## config.mk

```make
export PLATFORM = asap7
export DESIGN_NAME = instr_fetch_unit
export DESIGN_NICKNAME = d
export VERILOG_FILES = /design/src/rtl/instr_fetch_unit.sv
export SDC_FILE = /design/constraint.sdc
export NUM_CORES = 1
export LEC_CHECK = 0
export BUFFER_PORTS_ARGS = -buffer_cell BUFx3_ASAP7_75t_R
export CORE_ASPECT_RATIO = 2
export CORE_MARGIN = 0.75
export CORE_UTILIZATION = 36
export CORNER = TC
export DETAILED_ROUTE_END_ITERATION = 16
export GPL_TIMING_DRIVEN = 0
export PLACE_DENSITY = 0.58
export SLEW_MARGIN = 5
export SYNTH_ARGS = -nofsm -noshare
export SYNTH_HDL_FRONTEND = slang
export SYNTH_SLANG_ARGS = --single-unit
```

## constraint.sdc

```tcl
# times in ps, capacitances in fF
create_clock -name clk -period 350 [get_ports clk]
set_input_delay 35 -clock clk [delete_from_list [all_inputs] [get_ports clk]]
set_output_delay 35 -clock clk [all_outputs]
set_load 10 [all_outputs]
```

## src/rtl/instr_fetch_unit.sv

```systemverilog
// instr_fetch_unit
// Instruction sequencer: holds the program counter, drives the instruction ROM
// address, registers the fetched word for the control decoder, redirects on
// taken branches and halts on the done opcode.
//
// Optional feature macro: FETCH_RETIRE_COUNT_EN
//   When defined, adds a saturating 16-bit retired-instruction counter.
//
// Ports:
//   clk          system clock, all state on rising edge
//   reset        synchronous active-high reset
//   start        one-cycle pulse, begins execution from START_ADDR (IDLE/HALT)
//   stall        hold all fetch state this cycle
//   branch_taken branch condition true for the word currently on instr
//   imem_addr    instruction ROM address (= pc)
//   imem_rdata   ROM word at imem_addr (combinational read)
//   instr        registered word to Control; opcode instr[8:5]
//   instr_pc     address instr was fetched from
//   instr_valid  instr is live and must execute
//   busy         high in RUN
//   done         high in HALT
//   retire_count (FETCH_RETIRE_COUNT_EN only) words executed since start
//
// State table:
//   state  | meaning
//   S_IDLE | waiting for start after reset
//   S_RUN  | fetching and presenting instructions
//   S_HALT | done opcode executed, waiting for a restart
module instr_fetch_unit #(
  parameter int          PC_WIDTH    = 10,
  parameter int          INSTR_WIDTH = 9,
  parameter int unsigned START_ADDR  = 0
) (
  input  logic                   clk,
  input  logic                   reset,
  input  logic                   start,
  input  logic                   stall,
  input  logic                   branch_taken,
  output logic [PC_WIDTH-1:0]    imem_addr,
  input  logic [INSTR_WIDTH-1:0] imem_rdata,
  output logic [INSTR_WIDTH-1:0] instr,
  output logic [PC_WIDTH-1:0]    instr_pc,
  output logic                   instr_valid,
  output logic                   busy,
  output logic                   done
`ifdef FETCH_RETIRE_COUNT_EN
  ,
  output logic [15:0]            retire_count
`endif
);

  typedef enum logic [1:0] {
    S_IDLE = 2'd0,
    S_RUN  = 2'd1,
    S_HALT = 2'd2
  } state_t;

  localparam logic [PC_WIDTH-1:0] START_PC = PC_WIDTH'(START_ADDR);

  state_t              state;
  logic [PC_WIDTH-1:0] pc;
  logic [3:0]          opcode;
  logic [PC_WIDTH-1:0] br_off;
  logic [PC_WIDTH-1:0] br_target;
  logic                do_halt;
  logic                do_branch;

  assign imem_addr = pc;
  assign opcode    = instr[INSTR_WIDTH-1 -: 4];
  // 5-bit two's-complement offset, sign-extended; the add wraps mod 2^PC_WIDTH
  assign br_off    = {{(PC_WIDTH-5){instr[4]}}, instr[4:0]};
  assign br_target = instr_pc + br_off;
  // Only a live word can halt or redirect; halt and branch opcodes are disjoint
  assign do_halt   = instr_valid && (opcode == 4'b1111);
  assign do_branch = instr_valid && branch_taken &&
                     ((opcode == 4'b0001) || (opcode == 4'b0010) || (opcode == 4'b0011));

  always_ff @(posedge clk) begin
    if (reset) begin
      state        <= S_IDLE;
      pc           <= START_PC;
      instr        <= '0;
      instr_pc     <= '0;
      instr_valid  <= 1'b0;
      busy         <= 1'b0;
      done         <= 1'b0;
`ifdef FETCH_RETIRE_COUNT_EN
      retire_count <= '0;
`endif
    end else begin
      case (state)
        S_IDLE, S_HALT: begin
          if (start) begin
            state        <= S_RUN;
            pc           <= START_PC;
            instr_valid  <= 1'b0;
            busy         <= 1'b1;
            done         <= 1'b0;
`ifdef FETCH_RETIRE_COUNT_EN
            retire_count <= '0;
`endif
          end
        end
        S_RUN: begin
          if (!stall) begin
`ifdef FETCH_RETIRE_COUNT_EN
            if (instr_valid && (retire_count != 16'hFFFF))
              retire_count <= retire_count + 16'd1;
`endif
            if (do_halt) begin
              state       <= S_HALT;
              instr_valid <= 1'b0;
              busy        <= 1'b0;
              done        <= 1'b1;
            end else begin
              instr    <= imem_rdata;
              instr_pc <= pc;
              if (do_branch) begin
                // The sequential word captured this cycle becomes a bubble
                pc          <= br_target;
                instr_valid <= 1'b0;
              end else begin
                pc          <= pc + 1'b1;
                instr_valid <= 1'b1;
              end
            end
          end
        end
        default: begin
          state <= S_IDLE;
          busy  <= 1'b0;
          done  <= 1'b0;
        end
      endcase
    end
  end

endmodule

```

==> results of run 1 <==
==> worst min-delay path, cell delays in order <==
cell     delay (ps)
BUFx3            13
OR3x1            16
AOI21x1           9
==> layout make-up <==
class                      instances  area share [%]
inverter                          37           4.516
timing repair buffer              46           11.09
sequential                        32           25.81
clock buffer                       7           2.056
tap                               92           7.419
buffer                            11           2.500
multi-input combinational        155           46.61
==> placed cells by master (no fill, tap or decap), types with 2 or more instances in the layout <==
cell type  instances
BUFx3             47
NOR2x1             4
NAND2x1            8
OR5x1              6
DFFHQNx1          32
NAND3x1            2
MAJx2              2
OAI21x1            4
AO21x1             9
XNOR2x1            2
BUFx4              5
AND3x1            10
AOI21x1            6
AND5x1             2
XNOR2x2            7
XOR2x2             3
AO32x1             5
OR2x2             21
BUFx2              9
OR3x1             10
INVx1             36
AND2x2             6
BUFx4f             2
OA21x2            12
OA211x2           28
==> how the worst max path moves through the flow <==
stage,end,slack (ps)
final,imem_addr[6]$_SDFFE_PP0P_,33
after CTS,imem_addr[6]$_SDFFE_PP0P_,33
after global placement,imem_addr[6]$_SDFFE_PP0P_,32
after floorplan,imem_addr[6]$_SDFFE_PP0P_,2
after global routing,imem_addr[6]$_SDFFE_PP0P_,22
after detailed placement,imem_addr[6]$_SDFFE_PP0P_,30
==> flip-flops by register name, summed over array words and instances, names as in the netlist <==
name	cells
imem_addr	10
instr_pc	10
instr	9
busy	1
done	1
instr_valid	1
==> kinds of logic (layout without fill, tap and decap cells) <==
| logic type | count (synthesis) | count (layout) | synth area share, % |
|---|---|---|---|
| AND/OR/NAND/NOR | 71 | 71 | 23.06 |
| AO/OA/AOI/OAI | 69 | 69 | 27.22 |
| buffers and inverters | 48 | 101 | 8.786 |
| flip-flops | 32 | 32 | 32.50 |
| XOR/XNOR | 12 | 12 | 6.805 |
| adder cells (fa/ha/maj) | 3 | 3 | 1.625 |
==> routing by layer <==
layer / part of all wire [%] / global-route usage (%) / routed length (um) / vias to the layer above
M5: 4.8 / 3.635 / 33 / 0
M6: 0 / 0 / 0 / 0
M7: 0 / 0 / 0 / -
M3: 57 / 19.17 / 391 / 109
M2: 32 / 13.69 / 218 / 1247
M4: 5.6 / 2.267 / 38 / 33
M1: - / - / - / 922
==> per-stage QoR <==
stage / setup WS, ps / power [W] / cell area [sq um]
after CTS: 32.61 / 0.0002695 / 36.16
after detailed placement: 30.15 / 0.0001987 / 35.34
after global placement: 31.56 / 0.0001985 / 35.34
final: 32.54 / 0.0002683 / 36.16
after global routing: 21.51 / 0.0002760 / 36.16
after floorplan: 2.391 / 0.0001822 / 28.72
==> where the power goes <==
| part | total (W) | leakage, nW | internal [W] | switching, W |
|---|---|---|---|---|
| logic | 0.0000749 | 27.9 | 0.0000330 | 0.0000418 |
| clock network | 0.0000740 | 0.870 | 0.0000363 | 0.0000377 |
| registers | 0.000119 | 7.10 | 0.000115 | 0.00000497 |
| total | 0.000268 | 35.9 | 0.000184 | 0.0000845 |
==> synthesized netlist by cell type, types with 2 or more instances <==
cell | n | area [sq um]
XNOR2x2 | 7 | 1.123
XOR2x2 | 3 | 0.4811
AO32x1 | 5 | 0.5832
AND2x2 | 6 | 0.5249
AOI21x1 | 6 | 0.6998
BUFx2 | 8 | 0.5832
AO21x1 | 9 | 0.7873
OR3x1 | 10 | 0.8748
OAI21x1 | 4 | 0.4666
BUFx3 | 2 | 0.1750
AND5x1 | 2 | 0.2333
OA211x2 | 28 | 3.266
OR2x2 | 21 | 1.837
AND3x1 | 10 | 0.8748
NAND3x1 | 2 | 0.3208
INVx1 | 37 | 1.618
NOR2x1 | 4 | 0.3499
MAJx2 | 2 | 0.2624
DFFHQNx1 | 32 | 9.331
OA21x2 | 12 | 1.225
XNOR2x1 | 2 | 0.3499
NAND2x1 | 8 | 0.6998
OR5x1 | 6 | 0.6998
==> impl_metrics.toml, run 1 <==
[floorplan]
core-area_sq_um = 77.80
chipWidth_um = 7.814
placementRows = 46
die_y_um = 14.13
initial_core_util_pct = 36.90
die_area_sq_um = 110.4
io_pins = 46

[clocking]
cts_tree = "done"
cts_setup_buffers = 0
path_clk_slew_ps = 21
hold_buffers = 1
cts.sinks = 32
cts_made_buffers = 5
htree_num_levels = 2
worstSkewPairLatency_ps = 55
root_buffer = "BUFx4"
ctsResizeCount = 0
cts_max_path_buffers = 2

[placement]
port_buffers = 45
place_inst = 372
place_congestion = 0.4919
dp_hpwl_um = 534.9

[routing]
vias_per_cell = 6.082
drt_wl_total_um = 682
vias = 2311
drtPass1Iterations = 3
antenna_left = 0
route.detailed.drc = 0
drtIter0Drc = 33
post_drt_wl_per_cell_um = 1.795

[worst_setup_path]
rr_endpoint = "imem_addr[6]$_SDFFE_PP0P_"
path_class = "flip-flop to flip-flop"
worstPathRequired_ps = 393
worst-path-buf-inv = 0
crit_family = "compound AO/OA/AOI/OAI gates"
crit_start = "instr[0]$_SDFFE_PP0P_"
worstPathCellList = "NOR2x1 -> FAx1 -> MAJx2 -> OA211x2 -> AO32x1 -> XNOR2x2 -> OA211x2 -> AOI211x1"
cp_common_cell = "OA211x2"
cp_slowest_cell = "DFFHQNx1"
path_depth = 8
reg2reg_depth = 8
crit_path_max_incr_delay_ps = 69
crit_path_start_kind = "flip-flop"
reg2reg_slack_ps = 33
cp.arrival_ps = 360
path_max_fanout = 4
end_kind = "flip-flop"
reg2reg_from = "instr[0]$_SDFFE_PP0P_"

[sta]
drv_slew = 0
fin_setup_tns_ps = 0
slew_headroom_pct = 75.60
setup_viol = 0
hold_viol = 0
rsz0062_at_grt = "false"
whs_ps = 2.980
finalClockSkew_ps = 2.865
period_minus_slack_ps = 317.5
fin_crit_sh_pct = 90.70
clock.fmax_mhz = 3150
worst-slew-pin-transition_ps = 78.09

[layout]
drive_gt1_share_pct = 51.04
fin_nets = 303
seq_area_sq_um = 9.331
multi_input_area_sq_um = 16.85
diodes = 0
fillers = 438
areaGrowthSynthToFinish_pct = 25.95
utilization_pct = 46.48
final_cell_count_no_fill = 380

[global_routing]
grt_pass1_vias = 2297
grt_max_degree = 11
grt_use_total_pct = 8.092
grt_overflow = 0
grt_pass1_wl_mm = 1.060

[synth]
yosysWarningCount = 1
ys_seq_area_share_pct = 32.50
synthCells = 235
yosys.cell_types.count = 32
synthFlopType = "DFFHQNx1"
synth_area_per_cell_sq_um = 0.1222
synth.net_count = 250
synth_area_sq_um = 28.71
ys_seq_elements = 32
synthArstFlopShare_pct = 0

[min_path]
hp-start = "start"
min_path_type = "primary input to flip-flop"
min_path_cells = 3
min_to = "done$_SDFFE_PP0P_"

[power_and_ir_drop]
peakVddDrop_mv = 1.857
power.density_nw_per_um2 = 7420
p_leak_nw = 35.91

[run_status]
status = "finished, final reports clean"

[job]
cap_violations = 0
(Power assumes the default switching activity.)
==> inputs of run 2 (changes only) <==
--- a/config.mk
+++ b/config.mk
@@ -12,7 +12,6 @@
 export CORNER = TC
 export DETAILED_ROUTE_END_ITERATION = 16
 export GPL_TIMING_DRIVEN = 0
-export PLACE_DENSITY = 0.58
 export SLEW_MARGIN = 5
 export SYNTH_ARGS = -nofsm -noshare
 export SYNTH_HDL_FRONTEND = slang
==> run 2 against run 1 <==
  * First-iteration DRC count is 21% higher
  * Clock skew up 0.19 ps
  * Design area is 0.12% higher
  * Cell count did not move
  * Via count fell by 0.95%
  * Sequential cell count unchanged
  * Global-route usage is 0.11 points lower
==> impl_metrics.toml, run 2 (synthesis results as in run 1) <==
[run_status]
status = "finished, final reports clean"

[min_path]
min_path_type = "primary input to flip-flop"

[sta]
fin_setup_tns_ps = 0
clock.fmax_mhz = 3168
drv_slew = 0
fin_crit_sh_pct = 90.19
worst-slew-pin-transition_ps = 71.92
setup_viol = 0
whs_ps = 3.438
hold_viol = 0
layout_setup_ws_ps = 34.32
finalClockSkew_ps = 3.057
slew_headroom_pct = 77.53
period_minus_slack_ps = 315.7
rsz0062_at_grt = "false"

[global_routing]
grt_overflow = 0
grt_use_total_pct = 7.982
grt_pass1_vias = 2282
grt_max_degree = 11
grt_pass1_wl_mm = 1.048

[routing]
wl_m3_um = 387
wirelength_m2_um = 224
drt_wl_total_um = 676
antenna_left = 0
drtIter0Drc = 40
post_drt_wl_per_cell_um = 1.779
vias = 2289
route.detailed.drc = 0
vias_per_cell = 6.024
drtPass1Iterations = 3
wl_m4_um = 31

[floorplan]
initial_core_util_pct = 36.90
io_pins = 46
die_area_sq_um = 110.4
placementRows = 46
chipWidth_um = 7.814
core-area_sq_um = 77.80
die_y_um = 14.13

[layout]
design_area_sq_um = 36.20
diodes = 0
fillers = 451
multi_input_area_sq_um = 16.85
final_common_cell = "BUFx3"
drive_gt1_share_pct = 51.04
fin_nets = 303
final_cell_mix = "BUFx3, INVx1, DFFHQNx1"
areaGrowthSynthToFinish_pct = 26.10
seq_area_sq_um = 9.331

[placement]
dp_slack_ps = 30.24
place_area_sq_um = 35.34
place_congestion = 0.4906
dp_hpwl_um = 538.2
port_buffers = 45

[worst_setup_path]
worstPathRequired_ps = 392
cp.arrival_ps = 358
path_class = "flip-flop to flip-flop"
path_max_fanout = 4
end_kind = "flip-flop"
crit_path_start_kind = "flip-flop"

[power_and_ir_drop]
peakVddDrop_mv = 1.577
power.density_nw_per_um2 = 7496
finalPower_w = 0.0002714
p_leak_nw = 36.02

[clocking]
path_clk_slew_ps = 20
root_buffer = "BUFx4"
cts_made_buffers = 5
cts_setup_buffers = 0
worstSkewPairLatency_ps = 55
htree_num_levels = 2
cts_max_path_buffers = 2
cts.sinks = 32
cts_tree = "done"

[job]
cap_violations = 0
[run 2: area by class of cell]
class | instances | area share (%)
plain buffers | 11 | 2.497
clock buffers | 7 | 2.175
repair buffers | 46 | 11.08
flip-flops and latches | 32 | 25.78
inverters | 37 | 4.511
multi-input cells | 155 | 46.56
well taps | 92 | 7.410
[run 2: worst paths after layout]
| path | to | cells after the start | start | slack (ps) |
|---|---|---|---|---|
| worst max register to register | imem_addr[6]$_SDFFE_PP0P_ | 8 | instr[0]$_SDFFE_PP0P_ | 34 |
| worst min register to register | imem_addr[1]$_SDFFE_PP0P_ | 2 | imem_addr[1]$_SDFFE_PP0P_ | 76 |
| worst max-delay path | imem_addr[6]$_SDFFE_PP0P_ | 8 | instr[0]$_SDFFE_PP0P_ | 34 |
| worst min-delay path | done$_SDFFE_PP0P_ | 3 | start | 3 |
[run 2: power breakdown]
group	internal, W	total, W	switching, W
Sequential	0.000115	0.000120	0.00000499
Clock	0.0000406	0.0000770	0.0000365
Combinational	0.0000330	0.0000748	0.0000418
Total	0.000188	0.000271	0.0000832
[run 2: critical path, stage by stage, from the launching register on]
cell and delay (ps):
DFFHQNx1 69, NOR2x1 24, FAx1 36, MAJx2 35
OA211x2 29, AO32x1 27, XNOR2x2 36, OA211x2 32
AOI211x1 15
[run 2: repair_timing]
action | CTS | global route
hold buffers | 1 | 0
hold endpoints to repair | 3 | 0
resized for setup | 0 | 0
[run 2: metal layers]
metal / up-vias / share of wire (%) / track usage [%]
M1: 923 / - / -
M6: 0 / 0 / 0
M5: 0 / 4.7 / 3.442
M3: 93 / 57 / 19.25
M7: - / 0 / 0
M4: 31 / 4.6 / 2.346
M2: 1242 / 33 / 13.13
[run 2: per-stage QoR]
| step | std cells | utilization, % |
|---|---|---|
| global route | 380 | 46.53 |
| global placement | 372 | 45.43 |
| floorplan | 235 | - |
| detailed placement | 372 | 45.43 |
| CTS | 380 | 46.53 |
| finish | 380 | 46.53 |
==> inputs of run 3 (changes only) <==
==> constraint.sdc (replaced) <==
# times in ps, capacitances in fF
create_clock -name clk -period 260 [get_ports clk]
set_input_delay 26 -clock clk [delete_from_list [all_inputs] [get_ports clk]]
set_output_delay 26 -clock clk [all_outputs]
set_load 10 [all_outputs]
==> run 3 against run 2 <==
  * Setup slack worse by 74 ps
  * Core utilization is 5.2 points higher
  * First-iteration DRC count is 70% higher
  * Clock power is 34% higher
  * Non-clock buffer count is 35 higher
  * Combinational power is 56% higher
  * Cell count is 9.5% higher
  * Via count is 8.7% higher
  * The flow now finishes with violations (negative setup slack)
  * Design area is 11% higher
  * Worst hold slack better by 7.3 ps
  * Largest cell class unchanged
  * Global-route usage is 0.87 points higher
  * Die area stayed put
==> impl_metrics.toml, run 3 (synthesis results as in run 1) <==
[routing]
post_drt_wl_per_cell_um = 1.774
route.detailed.drc = 0
antenna_left = 0
drt_wl_total_um = 738
vias_per_cell = 5.981
vias = 2488
drtPass1Iterations = 4
drtIter0Drc = 68

[layout]
fillers = 472
seq_area_sq_um = 9.346
drive_gt1_share_pct = 60.19
final_cell_mix = "BUFx3, DFFHQNx1, INVx1, OA211x2"
multi_input_area_sq_um = 17.10
fin_nets = 338
design_area_sq_um = 40.26
diodes = 0
final_cell_count_no_fill = 416
final_common_cell = "BUFx3"
areaGrowthSynthToFinish_pct = 40.22

[run_status]
status = "finished with violations"
violations = "negative setup slack"

[job]
cap_violations = 0

[sta]
drv_slew = 0
fin_setup_tns_ps = -184.9
hold_viol = 0
worst-slew-pin-transition_ps = 56.91
slew_headroom_pct = 82.22
layout_setup_ws_ps = -39.79
setup_viol = 21
whs_ps = 10.72
clock.fmax_mhz = 3336
finalClockSkew_ps = 3.075
fin_crit_sh_pct = 115.3
period_minus_slack_ps = 299.8
rsz0062_at_grt = "true"

[power_and_ir_drop]
p_leak_nw = 43.61
peakVddDrop_mv = 2.063
power.density_nw_per_um2 = 9446

[clocking]
root_buffer = "BUFx4"
cts_tree = "done"
htree_num_levels = 2
worstSkewPairLatency_ps = 56
path_clk_slew_ps = 22
cts.sinks = 32
cts_made_buffers = 5
cts_max_path_buffers = 2

[floorplan]
die_y_um = 14.13
placementRows = 46
chipWidth_um = 7.814
io_pins = 46
initial_core_util_pct = 36.90
core-area_sq_um = 77.80
die_area_sq_um = 110.4

[global_routing]
grt_overflow = 0
grt_pass1_vias = 2483
grt_pass1_wl_mm = 1.160
grt_use_total_pct = 8.851
grt_max_degree = 11

[worst_setup_path]
crit_path_start_kind = "flip-flop"
path_class = "flip-flop to flip-flop"
end_kind = "flip-flop"
path_max_fanout = 3
cp.arrival_ps = 343
worstPathRequired_ps = 303

[placement]
place_area_sq_um = 35.65
port_buffers = 45
dp_hpwl_um = 536.3
place_inst = 372
place_congestion = 0.4910
dp_slack_ps = -61.83

[min_path]
min_path_type = "primary input to flip-flop"
run 3: changes by cell type in the layout (fill, tap and decap cells not counted), moves of 2 or more:
cell | previous run | this run
BUFx12f | 0 | 2
BUFx2 | 10 | 21
BUFx3 | 47 | 63
BUFx4f | 0 | 2
BUFx6f | 1 | 7
INVx1 | 36 | 28
INVx2 | 1 | 6
INVx3 | 0 | 3
run 3: through the flow:
| stage | util, % | power [W] |
|---|---|---|
| after floorplan | - | 0.0002469 |
| after global placement | 45.82 | 0.0002688 |
| after detailed placement | 45.82 | 0.0002691 |
| after CTS | 50.60 | 0.0003777 |
| after global routing | 51.74 | 0.0003905 |
| final | 51.74 | 0.0003802 |
run 3: where the power goes:
part / internal, W / total (W) / leakage, nW / switching, W
logic: 0.0000560 / 0.000117 / 35.6 / 0.0000613
clock network: 0.0000493 / 0.000103 / 0.870 / 0.0000532
registers: 0.000154 / 0.000160 / 7.15 / 0.00000627
run 3: worst paths after layout:
path | startpoint | endpoint | slack, ps | depth (start not counted)
max | instr[1]$_SDFFE_PP0P_ | imem_addr[6]$_SDFFE_PP0P_ | -40 | 8
min | reset | imem_addr[0]$_SDFFE_PP0P_ | 11 | 4
max reg2reg | instr[1]$_SDFFE_PP0P_ | imem_addr[6]$_SDFFE_PP0P_ | -40 | 8
min reg2reg | imem_addr[1]$_SDFFE_PP0P_ | imem_addr[1]$_SDFFE_PP0P_ | 75 | 2
run 3: final cells by class:
type                    count  area share, %
plain buffers              11          3.839
clock buffers               8          1.920
inverters                  37          4.455
multi-input cells         155          42.48
flip-flops and latches     32          23.22
well taps                  92          6.664
repair buffers             81          17.42
run 3: critical path, stage by stage (launching register included):
cell      delay, ps
DFFHQNx1         65
INVx3            14
FAx1             30
MAJx2            35
OA211x2          31
AO32x1           28
XNOR2x2          37
OA211x2          32
AOI211x1         14
run 3: metal layers:
layer  track usage [%]  vias up  wire, um  share of wire, %
M3               21.36      113       431                58
M2               14.84     1350       232                31
M6                   0        0         0                 0
M7                   0        -         0                 0
M5               3.364        0        28               3.8
M4               2.737       32        46               6.2
M1                   -      993         -                 -
run 3: what timing repair did:
item / in CTS / in global routing
cloned: 4 / 0
setup buffers: 12 / 7
endpoints found under the hold margin: 12 / 0
hold buffers: 13 / 0
pin swaps: 13 / 6
setup endpoints to repair: 24 / 27
gates resized for setup: 15 / 5
